## config.mk

```make
export PLATFORM = ihp-sg13g2
export DESIGN_NAME = dmem_arbiter
export DESIGN_NICKNAME = d
export VERILOG_FILES = /design/src/rtl/dmem_arb_pkg.sv /design/src/rtl/dmem_arbiter_rr_arb2.sv /design/src/rtl/dmem_arbiter.sv
export SDC_FILE = /design/constraint.sdc
export NUM_CORES = 1
export LEC_CHECK = 0
export ABC_AREA = 1
export BUFFER_PORTS_ARGS = -buffer_cell sg13g2_buf_2
export CAP_MARGIN = 20
export CORE_UTILIZATION = 50
export CTS_CLUSTER_SIZE = 8
export DETAILED_ROUTE_END_ITERATION = 10
export GPL_ROUTABILITY_DRIVEN = 0
export PLACE_DENSITY = 0.84
export REMOVE_ABC_BUFFERS = 1
export SLEW_MARGIN = 20
export SYNTH_ARGS = -nofsm -noshare
export SYNTH_HDL_FRONTEND = slang
export SYNTH_SLANG_ARGS = --single-unit
```

## constraint.sdc

```tcl
create_clock -name clk -period 13.3 [get_ports clk]
set_clock_uncertainty 0.05 [all_clocks]
set_input_delay 0.665 -clock clk [delete_from_list [all_inputs] [get_ports clk]]
set_output_delay 0.665 -clock clk [all_outputs]
set_load 0.1 [all_outputs]
```

## src/rtl/dmem_arb_pkg.sv

```systemverilog
// ============================================================================
// Package  : dmem_arb_pkg
// Brief    : Shared types and constants for the two-port data-memory arbiter.
// Revision : 1.0 - initial release
// ============================================================================
`default_nettype none

package dmem_arb_pkg;

  localparam int DEF_ADDR_W = 64;
  localparam int DEF_DATA_W = 64;

  localparam logic P0 = 1'b0;
  localparam logic P1 = 1'b1;

  typedef enum logic [1:0] {
    IDLE   = 2'd0,
    ACCESS = 2'd1,
    RESP   = 2'd2
  } state_t;

endpackage

`default_nettype wire

```

## src/rtl/dmem_arbiter_rr_arb2.sv

```systemverilog
// ============================================================================
// Module   : rr_arb2
// Brief    : Combinational two-way round-robin pick; the port not granted last
//            time wins a tie.
// Revision : 1.0 - initial release
// ============================================================================
`default_nettype none

module rr_arb2
  import dmem_arb_pkg::*;
(
  input  logic [1:0] req,
  input  logic       last_grant,
  output logic [1:0] gnt_onehot,
  output logic       any
);

  always_comb begin
    gnt_onehot = 2'b00;
    if (req == 2'b11) begin
      gnt_onehot = (last_grant == P0) ? 2'b10 : 2'b01;
    end else begin
      gnt_onehot = req;
    end
  end

  assign any = |req;

endmodule

`default_nettype wire

```

## src/rtl/dmem_arbiter.sv

```systemverilog
// ============================================================================
// Module   : dmem_arbiter
// Brief    : Shares a single-port 64-bit data memory between two requesters
//            with round-robin arbitration and fully registered memory controls.
//            Optional: define DMEM_ARB_ALIGN_CHECK_EN for misalignment errors.
// Revision : 1.0 - initial release
// ============================================================================
`default_nettype none

module dmem_arbiter
  import dmem_arb_pkg::*;
#(
  parameter int ADDR_W = DEF_ADDR_W,
  parameter int DATA_W = DEF_DATA_W
) (
  input  logic              clk,
  input  logic              rst,

  input  logic              m0_req,
  input  logic              m0_we,
  input  logic [ADDR_W-1:0] m0_addr,
  input  logic [DATA_W-1:0] m0_wdata,
  output logic              m0_gnt,
  output logic              m0_rvalid,
  output logic [DATA_W-1:0] m0_rdata,

  input  logic              m1_req,
  input  logic              m1_we,
  input  logic [ADDR_W-1:0] m1_addr,
  input  logic [DATA_W-1:0] m1_wdata,
  output logic              m1_gnt,
  output logic              m1_rvalid,
  output logic [DATA_W-1:0] m1_rdata,

`ifdef DMEM_ARB_ALIGN_CHECK_EN
  output logic              m0_err,
  output logic              m1_err,
`endif

  output logic [ADDR_W-1:0] mem_address,
  output logic [DATA_W-1:0] mem_WriteData,
  output logic              mem_MemWrite,
  output logic              mem_MemRead,
  input  logic [DATA_W-1:0] mem_ReadData
);

  state_t              r_state;
  logic                r_last_grant;
  logic                r_id;
  logic                r_we;
  logic                r_misaligned;

  logic [1:0]          w_req;
  logic [1:0]          w_gnt;
  logic                w_any;
  logic                w_idle;
  logic                w_win_id;
  logic                w_win_we;
  logic [ADDR_W-1:0]   w_win_addr;
  logic [DATA_W-1:0]   w_win_wdata;
  logic                w_win_mis;
  logic [DATA_W-1:0]   w_resp;

  assign w_req = {m1_req, m0_req};

  rr_arb2 u_rr_arb2 (
    .req        (w_req),
    .last_grant (r_last_grant),
    .gnt_onehot (w_gnt),
    .any        (w_any)
  );

  // Grants are combinational, so they are also forced low while reset is held.
  assign w_idle = (r_state == IDLE) && !rst;
  assign m0_gnt = w_idle && w_gnt[0];
  assign m1_gnt = w_idle && w_gnt[1];

  assign w_win_id    = w_gnt[1] ? P1 : P0;
  assign w_win_we    = (w_win_id == P1) ? m1_we    : m0_we;
  assign w_win_addr  = (w_win_id == P1) ? m1_addr  : m0_addr;
  assign w_win_wdata = (w_win_id == P1) ? m1_wdata : m0_wdata;

`ifdef DMEM_ARB_ALIGN_CHECK_EN
  assign w_win_mis = |w_win_addr[2:0];
`else
  assign w_win_mis = 1'b0;
`endif

  // Writes and rejected accesses answer with zero data.
  assign w_resp = (r_we || r_misaligned) ? '0 : mem_ReadData;

  always_ff @(posedge clk or posedge rst) begin
    if (rst) begin
      r_state       <= IDLE;
      r_last_grant  <= P1;
      r_id          <= P0;
      r_we          <= 1'b0;
      r_misaligned  <= 1'b0;
      mem_address   <= '0;
      mem_WriteData <= '0;
      mem_MemWrite  <= 1'b0;
      mem_MemRead   <= 1'b0;
      m0_rvalid     <= 1'b0;
      m1_rvalid     <= 1'b0;
      m0_rdata      <= '0;
      m1_rdata      <= '0;
`ifdef DMEM_ARB_ALIGN_CHECK_EN
      m0_err        <= 1'b0;
      m1_err        <= 1'b0;
`endif
    end else begin
      case (r_state)
        IDLE: begin
          if (w_any) begin
            r_id          <= w_win_id;
            r_last_grant  <= w_win_id;
            r_we          <= w_win_we;
            r_misaligned  <= w_win_mis;
            mem_address   <= w_win_addr;
            mem_WriteData <= w_win_wdata;
            mem_MemWrite  <= w_win_we && !w_win_mis;
            mem_MemRead   <= !w_win_we && !w_win_mis;
            r_state       <= ACCESS;
          end
        end
        ACCESS: begin
          mem_MemWrite <= 1'b0;
          mem_MemRead  <= 1'b0;
          if (r_id == P0) begin
            m0_rdata  <= w_resp;
            m0_rvalid <= 1'b1;
`ifdef DMEM_ARB_ALIGN_CHECK_EN
            m0_err    <= r_misaligned;
`endif
          end else begin
            m1_rdata  <= w_resp;
            m1_rvalid <= 1'b1;
`ifdef DMEM_ARB_ALIGN_CHECK_EN
            m1_err    <= r_misaligned;
`endif
          end
          r_state <= RESP;
        end
        RESP: begin
          m0_rvalid <= 1'b0;
          m1_rvalid <= 1'b0;
`ifdef DMEM_ARB_ALIGN_CHECK_EN
          m0_err    <= 1'b0;
          m1_err    <= 1'b0;
`endif
          r_state   <= IDLE;
        end
        default: r_state <= IDLE;
      endcase
    end
  end

endmodule

`default_nettype wire

```

# [After elaboration in Yosys (flattened, before gate mapping)]
# Index checks and enable logic that the tools add are counted.
[word_totals] input_bits=326 regBits=265 elab_cells=51
[op_classes] n_reduce_logical=15 n_bitwise=1 n_eq_ne=6 n_mux=17
[op_table] operator="two-way mux 64 bit" n=3
[op_table] operator="AND reduction 2 bit" n=6
[op_table] operator="one-hot mux 1 bit (2 select lines)" n=4
[op_table] operator="two-way mux 1 bit" n=6
[op_table] operator="two-way mux 2 bit" n=3
[op_table] operator="equality test 2 bit (second input constant)" n=2
[op_table] operator="inequality test 2 bit (second input constant)" n=2
[op_table] operator="one-hot mux 2 bit (2 select lines)" n=1
[op_table] operator="nonzero test 2 bit" n=2
[op_table] operator="logical AND 1 bit" n=3
[op_table] operator="equality test 2 x 1 -> 1 bit (second input constant)" n=1
[op_table] operator="logical NOT 1 bit" n=2
[op_table] operator="logical NOT 2 bit" n=1
[op_table] operator="inequality test 2 x 1 -> 1 bit (second input constant)" n=1
[op_table] operator="OR reduction 2 bit" n=1
[op_table] operator="inverter 1 bit" n=1

# [Depth between registers and ports, before layout]
# Gate-level depths: netlist (run 1).
[depth] word_depth=7 ltp_mapped=9

# [Hierarchy]
# A second synthesis (run 1) with hierarchy kept.
[hier_totals] cells_unflattened=1628 hier_area_um2=24891.8
[by_module_without_submodules] module="dmem_arbiter" cells_each=1622 area_each_um2=24824.6 seq_area_each_um2=12982.0 n_inst=1
[by_module_without_submodules] module="rr_arb2" cells_each=6 area_each_um2=67.1 seq_area_each_um2=0.0 n_inst=1

# [Least setup slack after synthesis (run 1)]
# Ideal clock, no wire load.
[synth_timing] path_kind="input -> output" startpoint="input port m1_req" endpoint="output port m1_gnt" t_required_ns=12.585 n_path_buf=3 path_stages=5 arrival_time_ns=1.934 path_slack_ns=10.651 cell_sequence="buf_2 o21ai_1 buf_4 buf_2 nor3_1"
[synth_between] elab_chain_len=3
[synth_lines] item="start, declared" line_no="dmem_arbiter.sv:27" source="input logic m1_req,"
[synth_lines] item="equality test 2 bit" line_no="dmem_arbiter_rr_arb2.sv:20" source="if (req == 2'b11) begin"
[synth_lines] item="two-way mux 2 bit (*)" line_no="dmem_arbiter_rr_arb2.sv:20"
[synth_lines] item="logical AND 1 bit (*)" line_no="dmem_arbiter.sv:76" source="assign m1_gnt = w_idle && w_gnt[1];"
[synth_lines] item="end, declared" line_no="dmem_arbiter.sv:31" source="output logic m1_gnt,"
# Every way passes the cells marked *; elsewhere a longest branch is shown, timed or not.

# [Worst setup path in the final report (run 1)]
[layout_timing] startpoint="input port m0_req" endpoint="register mem_address[19]"
[layout_between] elab_chain_len=4
[layout_lines] item="start, declared" line_no="dmem_arbiter.sv:19" source="input logic m0_req,"
[layout_lines] item="equality test 2 bit" line_no="dmem_arbiter_rr_arb2.sv:20"
[layout_lines] item="two-way mux 2 bit" line_no="dmem_arbiter_rr_arb2.sv:20"
[layout_lines] item="two-way mux 1 bit" line_no="dmem_arbiter.sv:78" source="assign w_win_id = w_gnt[1] ? P1 : P0;"
[layout_lines] item="two-way mux 64 bit" line_no="dmem_arbiter.sv:80" source="assign w_win_addr = (w_win_id == P1) ? m1_addr : m0_addr;"
[layout_lines] item="end signal, assigned" line_no="dmem_arbiter.sv:119" source="mem_address <= w_win_addr;"
[layout_lines] item="end, declared" line_no="dmem_arbiter.sv:40" source="output logic [ADDR_W-1:0] mem_address,"
# Parallel ways exist; a longest one is shown, timed or not.
# A chain may end at the register's enable or synchronous reset.

==> flow_metrics.tcl, run 1 <==
set metrics [dict create \
    status "complete, no violations" \
    crit_fanout 8 \
    wl_um 64100 \
    cts_tree "built" \
    area_growth_pct 34.5 \
    cpMostUsedCell "buf_1" \
    tapCellCount 0 \
    multi_input_area_mm2 0.00752 \
    setup_tns_ns 0 \
    clock_sinks 265 \
    cts_resized 0 \
    slowest_stage "buf_1" \
    crit_chain "buf_2 > inv_1 > a21oi_1 > buf_1 > buf_1 > buf_1 > buf_1 > buf_1 > buf_1 > buf_1 > nand3_1 > nand3_1" \
    die_h_um 245 \
    die_w_um 245 \
    fmax_ghz 0.460 \
    rsz0062_at_grt "no" \
    worstSetupStartpointType "input port" \
    ant_nets 0 \
    cts.clk_slew.worst_paths_ns 0.03 \
    grt_pass1_vias 12300 \
    fin_total_pwr_mw 4.64 \
    crit_type "in -> reg" \
    dp.cells 1918 \
    clock_latency_ns 0.30 \
    grt_pass1_wl_um 93800 \
    leakage_nw 1120 \
    synth-compound-area-share_pct 2.89 \
    hold_viol 0 \
    drv_fanout 0 \
    crit_path_end_kind "flop" \
    reg2regPathDepth 9 \
    drtIter0Drc 813 \
    dieArea_mm2 0.0601 \
    fill_cells 1953 \
    syn_avg_cell_area_um2 17.7 \
    grtUsageTotal_pct 13.6 \
    synth-simple-area-share_pct 25.9 \
    synthMuxAreaShare_pct 5.26 \
    final_common_cell "buf_2" \
    slew_headroom_pct 87.2 \
    synth_comb_area_leader "simple AND/OR/NAND/NOR gates" \
    rows 55 \
    syn_inst 1244 \
    worstMarginPinSlew_ns 0.320 \
    hold_path_class "reg -> reg" \
    dp_hpwl_um 53800 \
    cts_buffers 43 \
    final_cell_mix "587 x buf_2, 388 x nand3_1, 265 x dfrbpq_1" \
    power_per_cell_area_mw_per_mm2 156 \
    first_pass_iters 5 \
    port_buffers 587 \
    hold_ws_ns 0.242 \
    report.final.slew_viol_count 0 \
    clock_path_buffers 3 \
    ios 588 \
    crit_required_ns 13.42 \
    routedWlPerCell_um 32.6 \
    initial_core_util_pct 50.6 \
    core-area_mm2 0.0436 \
    final_nets 2289 \
    post-route-period-util_pct 16.4 \
    setup_viol 0 \
    root_buffer "buf_8" \
    drive_above_1_share_pct 32.6 \
    via_count 11700 \
    cp.arrival_ns 2.30 \
    final_cells 1969 \
    postCtsSetupBuffers 0 \
    maxCapViolCount 0 \
    metal3_length_um 32800 \
    drc_errors 0 \
    wl_metal2_um 29000 \
    ys_ff_latch 265 \
    critPathMaxStageDelay_ns 0.21 \
    regArea_mm2 0.0130 \
    num_antenna_cells 0 \
    antenna_found_initial 0 \
    h-tree-depth 3 \
    viasPerCell 5.94 \
    fin_crit_ns 2.17 \
    yosysWarnings 1 \
    synth_xor_area_share_pct 0 \
    routed-wl-metal4_um 2280 \
    grt.overflow.total 0 \
    ys_types 20 \
    whs_path_depth 2 \
    netlist_area_mm2 0.0221 \
    ctsHoldBuffers 0 \
    ir_drop_mv 2.77 \
    grt_max_degree 9 \
    yosysSeqAreaShare_pct 58.8 \
]
-- sequential cells by signal, summed over array words and instances, names as in the netlist --
register,count
m0_rdata,64
m1_rdata,64
mem_WriteData,64
mem_address,64
r_state,2
m0_rvalid,1
m1_rvalid,1
mem_MemRead,1
mem_MemWrite,1
r_id,1
r_last_grant,1
r_we,1
-- where the power goes --
| group | switching, mW | internal [mW] |
|---|---|---|
| registers | 0.150 | 1.58 |
| logic | 1.71 | 0.468 |
| clock network | 0.235 | 0.496 |
| total | 2.09 | 2.55 |
-- per-layer routing --
layer / track usage [%] / share of wire [%] / vias up
Metal5: 0.0342 / 0.10 / -
Metal4: 0.562 / 3.6 / 9
Metal1: - / - / 5840
Metal3: 24.7 / 51 / 390
Metal2: 29.4 / 45 / 5459
-- stage by stage --
step / util (%) / worst slack (ns) / instance area (um^2)
floorplan: - / 4.96 / 20900
global placement: 63.3 / 10.93 / 27600
detailed placement: 63.3 / 10.84 / 27600
CTS: 68.0 / 11.16 / 29700
global route: 68.0 / 10.94 / 29700
finish: 68.0 / 11.13 / 29700
-- area by class of cell --
class	count	area share, %
Clock buffer	50	6.98
Timing Repair Buffer	777	22.6
Clock inverter	1	0.0183
Multi-Input combinational cell	804	25.3
Inverter	72	1.32
Sequential cell	265	43.8
-- cells by family after synthesis --
group | count (synthesis)
compound gates | 70
buf+inv | 175
flops | 265
mux | 64
simple gates | 670
-- worst paths after layout --
kind	from	slack, ns	endpoint
max reg2reg	r_state[1]	11.38	mem_address[45]
min in group asynchronous	rst	0.64	mem_MemRead
min reg2reg	mem_MemRead	0.24	mem_MemRead
max	m0_req	11.13	mem_address[19]
max in group asynchronous	rst	11.16	mem_address[19]
min	mem_MemRead	0.24	mem_MemRead
-- worst max-delay path: cells and delay by family --
kind / cells / cell delay (ns)
and+or+nand+nor: 2 / 0.17
AOI/OAI and AO/OA: 1 / 0.08
buffers and inverters: 9 / 1.38
-- synth_stat cells --
cell type / number / area [um^2]
nand3_1: 388 / 3520
dfrbpq_1: 265 / 13000
nand2_1: 207 / 1500
inv_1: 72 / 392
o21ai_1: 68 / 617
buf_2: 64 / 581
mux2_1: 64 / 1160
nor2b_1: 64 / 581
buf_1: 13 / 94.3
buf_4: 13 / 189
buf_8: 13 / 307
nor2_1: 3 / 21.8
nand2b_1: 2 / 18.1
nor3_2: 2 / 32.7
a21oi_1: 1 / 9.07
a22oi_1: 1 / 10.8
nand2_2: 1 / 10.9
nor2_2: 1 / 10.9
nor2b_2: 1 / 12.7
nor3_1: 1 / 9.07
Power figures use the tool's default switching activity.
==> run 2: changes to the inputs <==
--- a/config.mk
+++ b/config.mk
@@ -8,11 +8,11 @@
 export ABC_AREA = 1
 export BUFFER_PORTS_ARGS = -buffer_cell sg13g2_buf_2
 export CAP_MARGIN = 20
-export CORE_UTILIZATION = 50
+export CORE_UTILIZATION = 44
 export CTS_CLUSTER_SIZE = 8
 export DETAILED_ROUTE_END_ITERATION = 10
 export GPL_ROUTABILITY_DRIVEN = 0
-export PLACE_DENSITY = 0.84
+export PLACE_DENSITY = 0.78
 export REMOVE_ABC_BUFFERS = 1
 export SLEW_MARGIN = 20
 export SYNTH_ARGS = -nofsm -noshare
==> constraint.sdc (replaced) <==
create_clock -name clk -period 1.92 [get_ports clk]
set_clock_uncertainty 0.05 [all_clocks]
set_input_delay 0.096 -clock clk [delete_from_list [all_inputs] [get_ports clk]]
set_output_delay 0.096 -clock clk [all_outputs]
set_load 0.1 [all_outputs]
==> flow_metrics.tcl, run 2 (synthesis results as in run 1) <==
set metrics [dict create \
    status "complete, no violations" \
    setup_ws_ns 0.0493 \
    tapCellCount 0 \
    clock_latency_ns 0.30 \
    setup_viol 0 \
    wl_um 85100 \
    initial_core_util_pct 45.1 \
    drv_fanout 0 \
    fin_crit_ns 1.87 \
    die_h_um 259 \
    hold_path_class "in -> reg" \
    port_buffers 587 \
    dpl-instance-area_mm2 0.0278 \
    ios 588 \
    ir_drop_mv 15.2 \
    clock_sinks 265 \
    routedWlPerCell_um 37.3 \
    dp_hpwl_um 55900 \
    report.final.slew_viol_count 0 \
    crit_type "reg -> reg" \
    worstSetupStartpointType "flop" \
    cts_buffers 43 \
    die_w_um 259 \
    slew_headroom_pct 85.3 \
    viasPerCell 6.38 \
    worstReg2RegEnd "mem_address[54]" \
    h-tree-depth 3 \
    grtUsageTotal_pct 16.0 \
    wl_metal2_um 38200 \
    grt.overflow.total 0 \
    metal3_length_um 38500 \
    fill_cells 1871 \
    core-area_mm2 0.0489 \
    crit_required_ns 2.05 \
    drc_errors 0 \
    routed-wl-metal4_um 7830 \
    first_pass_iters 5 \
    drive_above_1_share_pct 29.1 \
    grt_pass1_wl_um 120000 \
    reg2regPathDepth 9 \
    worstMarginPinSlew_ns 0.369 \
    multi_input_area_mm2 0.00752 \
    cts.clk_slew.worst_paths_ns 0.03 \
    post-route-period-util_pct 97.4 \
    regArea_mm2 0.0130 \
    final_cell_mix "602 x buf_2, 388 x nand3_1, 301 x dlygate4sd3_1" \
    maxCapViolCount 0 \
    fin_total_pwr_mw 35.4 \
    finalInstanceArea_mm2 0.0348 \
    drtIter0Drc 1439 \
    setup_tns_ns 0 \
    min_from "mem_ReadData[8]" \
    num_antenna_cells 0 \
    final_common_cell "buf_2" \
    cp.arrival_ns 2.00 \
    grt_pass1_vias 14400 \
    r2r_start "r_state[1]" \
    min_to "m1_rdata[8]" \
    whs_path_depth 4 \
    grt_max_degree 9 \
    rsz0062_at_grt "no" \
    antenna_found_initial 0 \
    via_count 14500 \
    rows 58 \
    cts_tree "built" \
    area_growth_pct 57.8 \
    dieArea_mm2 0.0670 \
    crit_fanout 8 \
    hold_viol 0 \
    pre_cts_slack_ns 0.460 \
    postCtsSetupBuffers 0 \
    power_per_cell_area_mw_per_mm2 1020 \
    fmax_ghz 0.535 \
    ant_nets 0 \
    final_nets 2602 \
    root_buffer "buf_8" \
    crit_path_end_kind "flop" \
    clock_path_buffers 3 \
    r2r_slack_ns 0.05 \
    leakage_nw 1280 \
]
==> run 2: cell count changes in the layout (fill, tap and decap cells not counted) <==
cell / delta
buf_4: +1
dlygate4sd3_1: +301
buf_2: +15
buf_16: +1
buf_8: +4
buf_1: -9
==> run 2: critical path, stage by stage (launching register included) <==
cell           delay, ns
dfrbpq_1            0.22
nor2_2              0.12
buf_8               0.11
buf_1               0.16
buf_2               0.17
buf_1               0.17
buf_1               0.16
nand3_1             0.15
nand3_1             0.07
dlygate4sd3_1       0.37
==> run 2: where the power goes <==
| part | internal, mW | switching [mW] |
|---|---|---|
| logic | 5.39 | 12.7 |
| clock network | 3.44 | 1.72 |
| registers | 11.0 | 1.17 |
| total | 19.8 | 15.6 |
==> run 2: per-stage QoR <==
step	hold WS (ns)	cells	utilization (%)
finish	0.0256	2282	71.1
global route	0.00156	2282	71.1
CTS	0.000183	2280	71.0
detailed placement	0.236	1930	56.8
global placement	0.234	1930	56.8
floorplan	0.167	1141	-
==> run 2: per-layer routing <==
| layer | GRT usage, % | part of all wire, % | vias to the layer above |
|---|---|---|---|
| Metal2 | 37.7 | 45 | 6886 |
| Metal5 | 0.240 | 0.78 | - |
| Metal1 | - | - | 6469 |
| Metal3 | 25.4 | 45 | 1124 |
| Metal4 | 2.12 | 9.2 | 69 |
==> run 2: what timing repair did <==
action,CTS,global route
hold buffers,299,2
gates resized for setup,0,7
setup endpoints to repair,0,22
endpoints found under the hold margin,180,2
==> run 2: layout make-up <==
cell class                 count  area share [%]
clock inverter                 1          0.0156
clock buffer                  50            5.95
inverter                      72            1.13
timing repair buffer        1090            34.0
multi-input combinational    804            21.6
sequential                   265            37.3
==> run 2: worst max path at each step <==
| stage | from | end | slack (ns) | depth (start not counted) |
|---|---|---|---|---|
| 6_report | r_state[1] | mem_address[54] | 0.05 | 9 |
| 4_1_cts | r_state[1] | mem_address[18] | 0.05 | 8 |
| 3_5_place_dp | r_state[1] | mem_WriteData[36] | 0.46 | 7 |
| 5_1_grt | r_state[1] | mem_address[54] | 0.003 | 9 |
| 2_1_floorplan | r_state[1] | m1_gnt | -5.85 | 3 |
| 3_3_place_gp | r_state[1] | mem_WriteData[36] | 0.53 | 7 |
==> run 3: changes to the inputs <==
--- a/config.mk
+++ b/config.mk
@@ -14,6 +14,7 @@
 export GPL_ROUTABILITY_DRIVEN = 0
 export PLACE_DENSITY = 0.78
 export REMOVE_ABC_BUFFERS = 1
+export SETUP_SLACK_MARGIN = 0.1
 export SLEW_MARGIN = 20
 export SYNTH_ARGS = -nofsm -noshare
 export SYNTH_HDL_FRONTEND = slang
==> flow_metrics.tcl, run 3 (synthesis results as in run 1) <==
set metrics [dict create \
    status "complete, no violations" \
    cts_tree "built" \
    num_antenna_cells 0 \
    crit_required_ns 2.05 \
    clock_sinks 265 \
    grt_pass1_wl_um 120000 \
    setup_viol 0 \
    power_per_cell_area_mw_per_mm2 1020 \
    post-route-period-util_pct 93.7 \
    rsz0062_at_grt "yes" \
    finalInstanceArea_mm2 0.0349 \
    report.final.slew_viol_count 0 \
    tapCellCount 0 \
    crit_path_end_kind "flop" \
    worstReg2RegEnd "mem_WriteData[11]" \
    cts_buffers 43 \
    sequentialPowerShare_pct 34.3 \
    final_common_cell "buf_2" \
    area_growth_pct 58.0 \
    clock_path_buffers 3 \
    hold_viol 0 \
    hold_path_class "in -> reg" \
    grt.overflow.total 0 \
    drtIter0Drc 1399 \
    fmax_ghz 0.556 \
    ant_nets 0 \
    reg2regPathDepth 8 \
    cts.clk_slew.worst_paths_ns 0.03 \
    initial_core_util_pct 45.1 \
    viasPerCell 6.40 \
    core-area_mm2 0.0489 \
    min_to "m1_rdata[8]" \
    via_count 14600 \
    p_comb_share_pct 51.1 \
    final_cell_mix "618 x buf_2, 388 x nand3_1, 301 x dlygate4sd3_1" \
    maxCapViolCount 0 \
    crit_type "in -> reg" \
    die_w_um 259 \
    grt_max_degree 9 \
    final_cells 2282 \
    drive_above_1_share_pct 29.8 \
    dp_hpwl_um 55900 \
    ios 588 \
    whs_path_depth 4 \
    dieArea_mm2 0.0670 \
    p_int_mw 19.8 \
    p_clk_share_pct 14.6 \
    routedWlPerCell_um 37.2 \
    slew_headroom_pct 85.2 \
    leakage_nw 1280 \
    clock_latency_ns 0.30 \
    drv_fanout 0 \
    die_h_um 259 \
    r2r_start "r_state[1]" \
    grtUsageTotal_pct 15.9 \
    worstMarginPinSlew_ns 0.370 \
    drc_errors 0 \
    dp.cells 1930 \
    first_pass_iters 5 \
    p_switching_mw 15.6 \
    r2r_slack_ns 0.14 \
    port_buffers 587 \
    dpl-instance-area_mm2 0.0278 \
    setup_ws_ns 0.121 \
    antenna_found_initial 0 \
    min_from "mem_ReadData[8]" \
    h-tree-depth 3 \
    grt_pass1_vias 14400 \
    postCtsSetupBuffers 0 \
    fin_crit_ns 1.80 \
    swShare_pct 44.0 \
    cp.arrival_ns 1.92 \
    final_nets 2602 \
    wl_um 84900 \
    rows 58 \
    root_buffer "buf_8" \
    pre_cts_slack_ns 0.460 \
    crit_fanout 8 \
    worstSetupStartpointType "input port" \
    ir_drop_mv 14.4 \
]
[run 3: worst max-delay path, stage by stage]
cell and delay, ns:
dlygate4sd3_1 0.38, buf_2 0.10, o21ai_1 0.16, buf_8 0.14
buf_1 0.17, buf_1 0.24, nand2_1 0.14, nand3_1 0.09
dlygate4sd3_1 0.40
[run 3: repair_timing]
action                                  CTS  global route
hold buffers                            299             2
endpoints found under the setup margin    0            61
resized for setup                         0            26
hold endpoints to repair                180             2
[run 3: metal layers]
metal	routed length, um	vias up	global-route usage (%)	part of all wire [%]
Metal5	676	-	0.167	0.80
Metal4	7390	69	2.11	8.7
Metal3	38400	1117	25.6	45
Metal2	38400	6949	37.1	45
Metal1	-	6474	-	-
[run 3: how the worst max path moves through the flow]
stage,startpoint,end,slack [ns],cells after the start
after floorplan,r_state[1],m1_gnt,-5.85,3
after global placement,r_state[1],mem_WriteData[36],0.53,7
after detailed placement,r_state[1],mem_WriteData[36],0.46,7
after CTS,r_state[1],mem_address[41],0.11,8
after global routing,r_state[1],mem_address[43],0.08,9
final,m0_req,mem_WriteData[11],0.12,9
[run 3: per-stage QoR]
stage / total power, mW / utilization, % / hold slack [ns] / TNS, ns
2_1_floorplan: 23.0 / - / 0.167 / -1419.40
3_3_place_gp: 26.8 / 56.8 / 0.234 / 0
3_5_place_dp: 27.1 / 56.8 / 0.236 / 0
4_1_cts: 34.3 / 71.0 / 0.000183 / 0
5_1_grt: 36.3 / 71.2 / 0.00156 / 0
6_report: 35.4 / 71.2 / 0.0243 / 0
[run 3: cell type report]
cell class / count / area [um^2]
Fill cell: 1843 / 14100
Sequential cell: 265 / 13000
Timing Repair Buffer: 1090 / 11900
Multi-Input combinational cell: 804 / 7520
Clock buffer: 50 / 2070
Inverter: 72 / 392
Clock inverter: 1 / 5.44
[run 3: power by group through the flow]
stage	Combinational (mW)	Clock (mW)	Sequential (mW)
finish	18.1	5.16	12.1
CTS	17.3	5.13	12.0
global placement	14.9	0	11.9
global route	18.7	5.35	12.3
detailed placement	15.1	0	12.0
floorplan	3.17	0	19.8
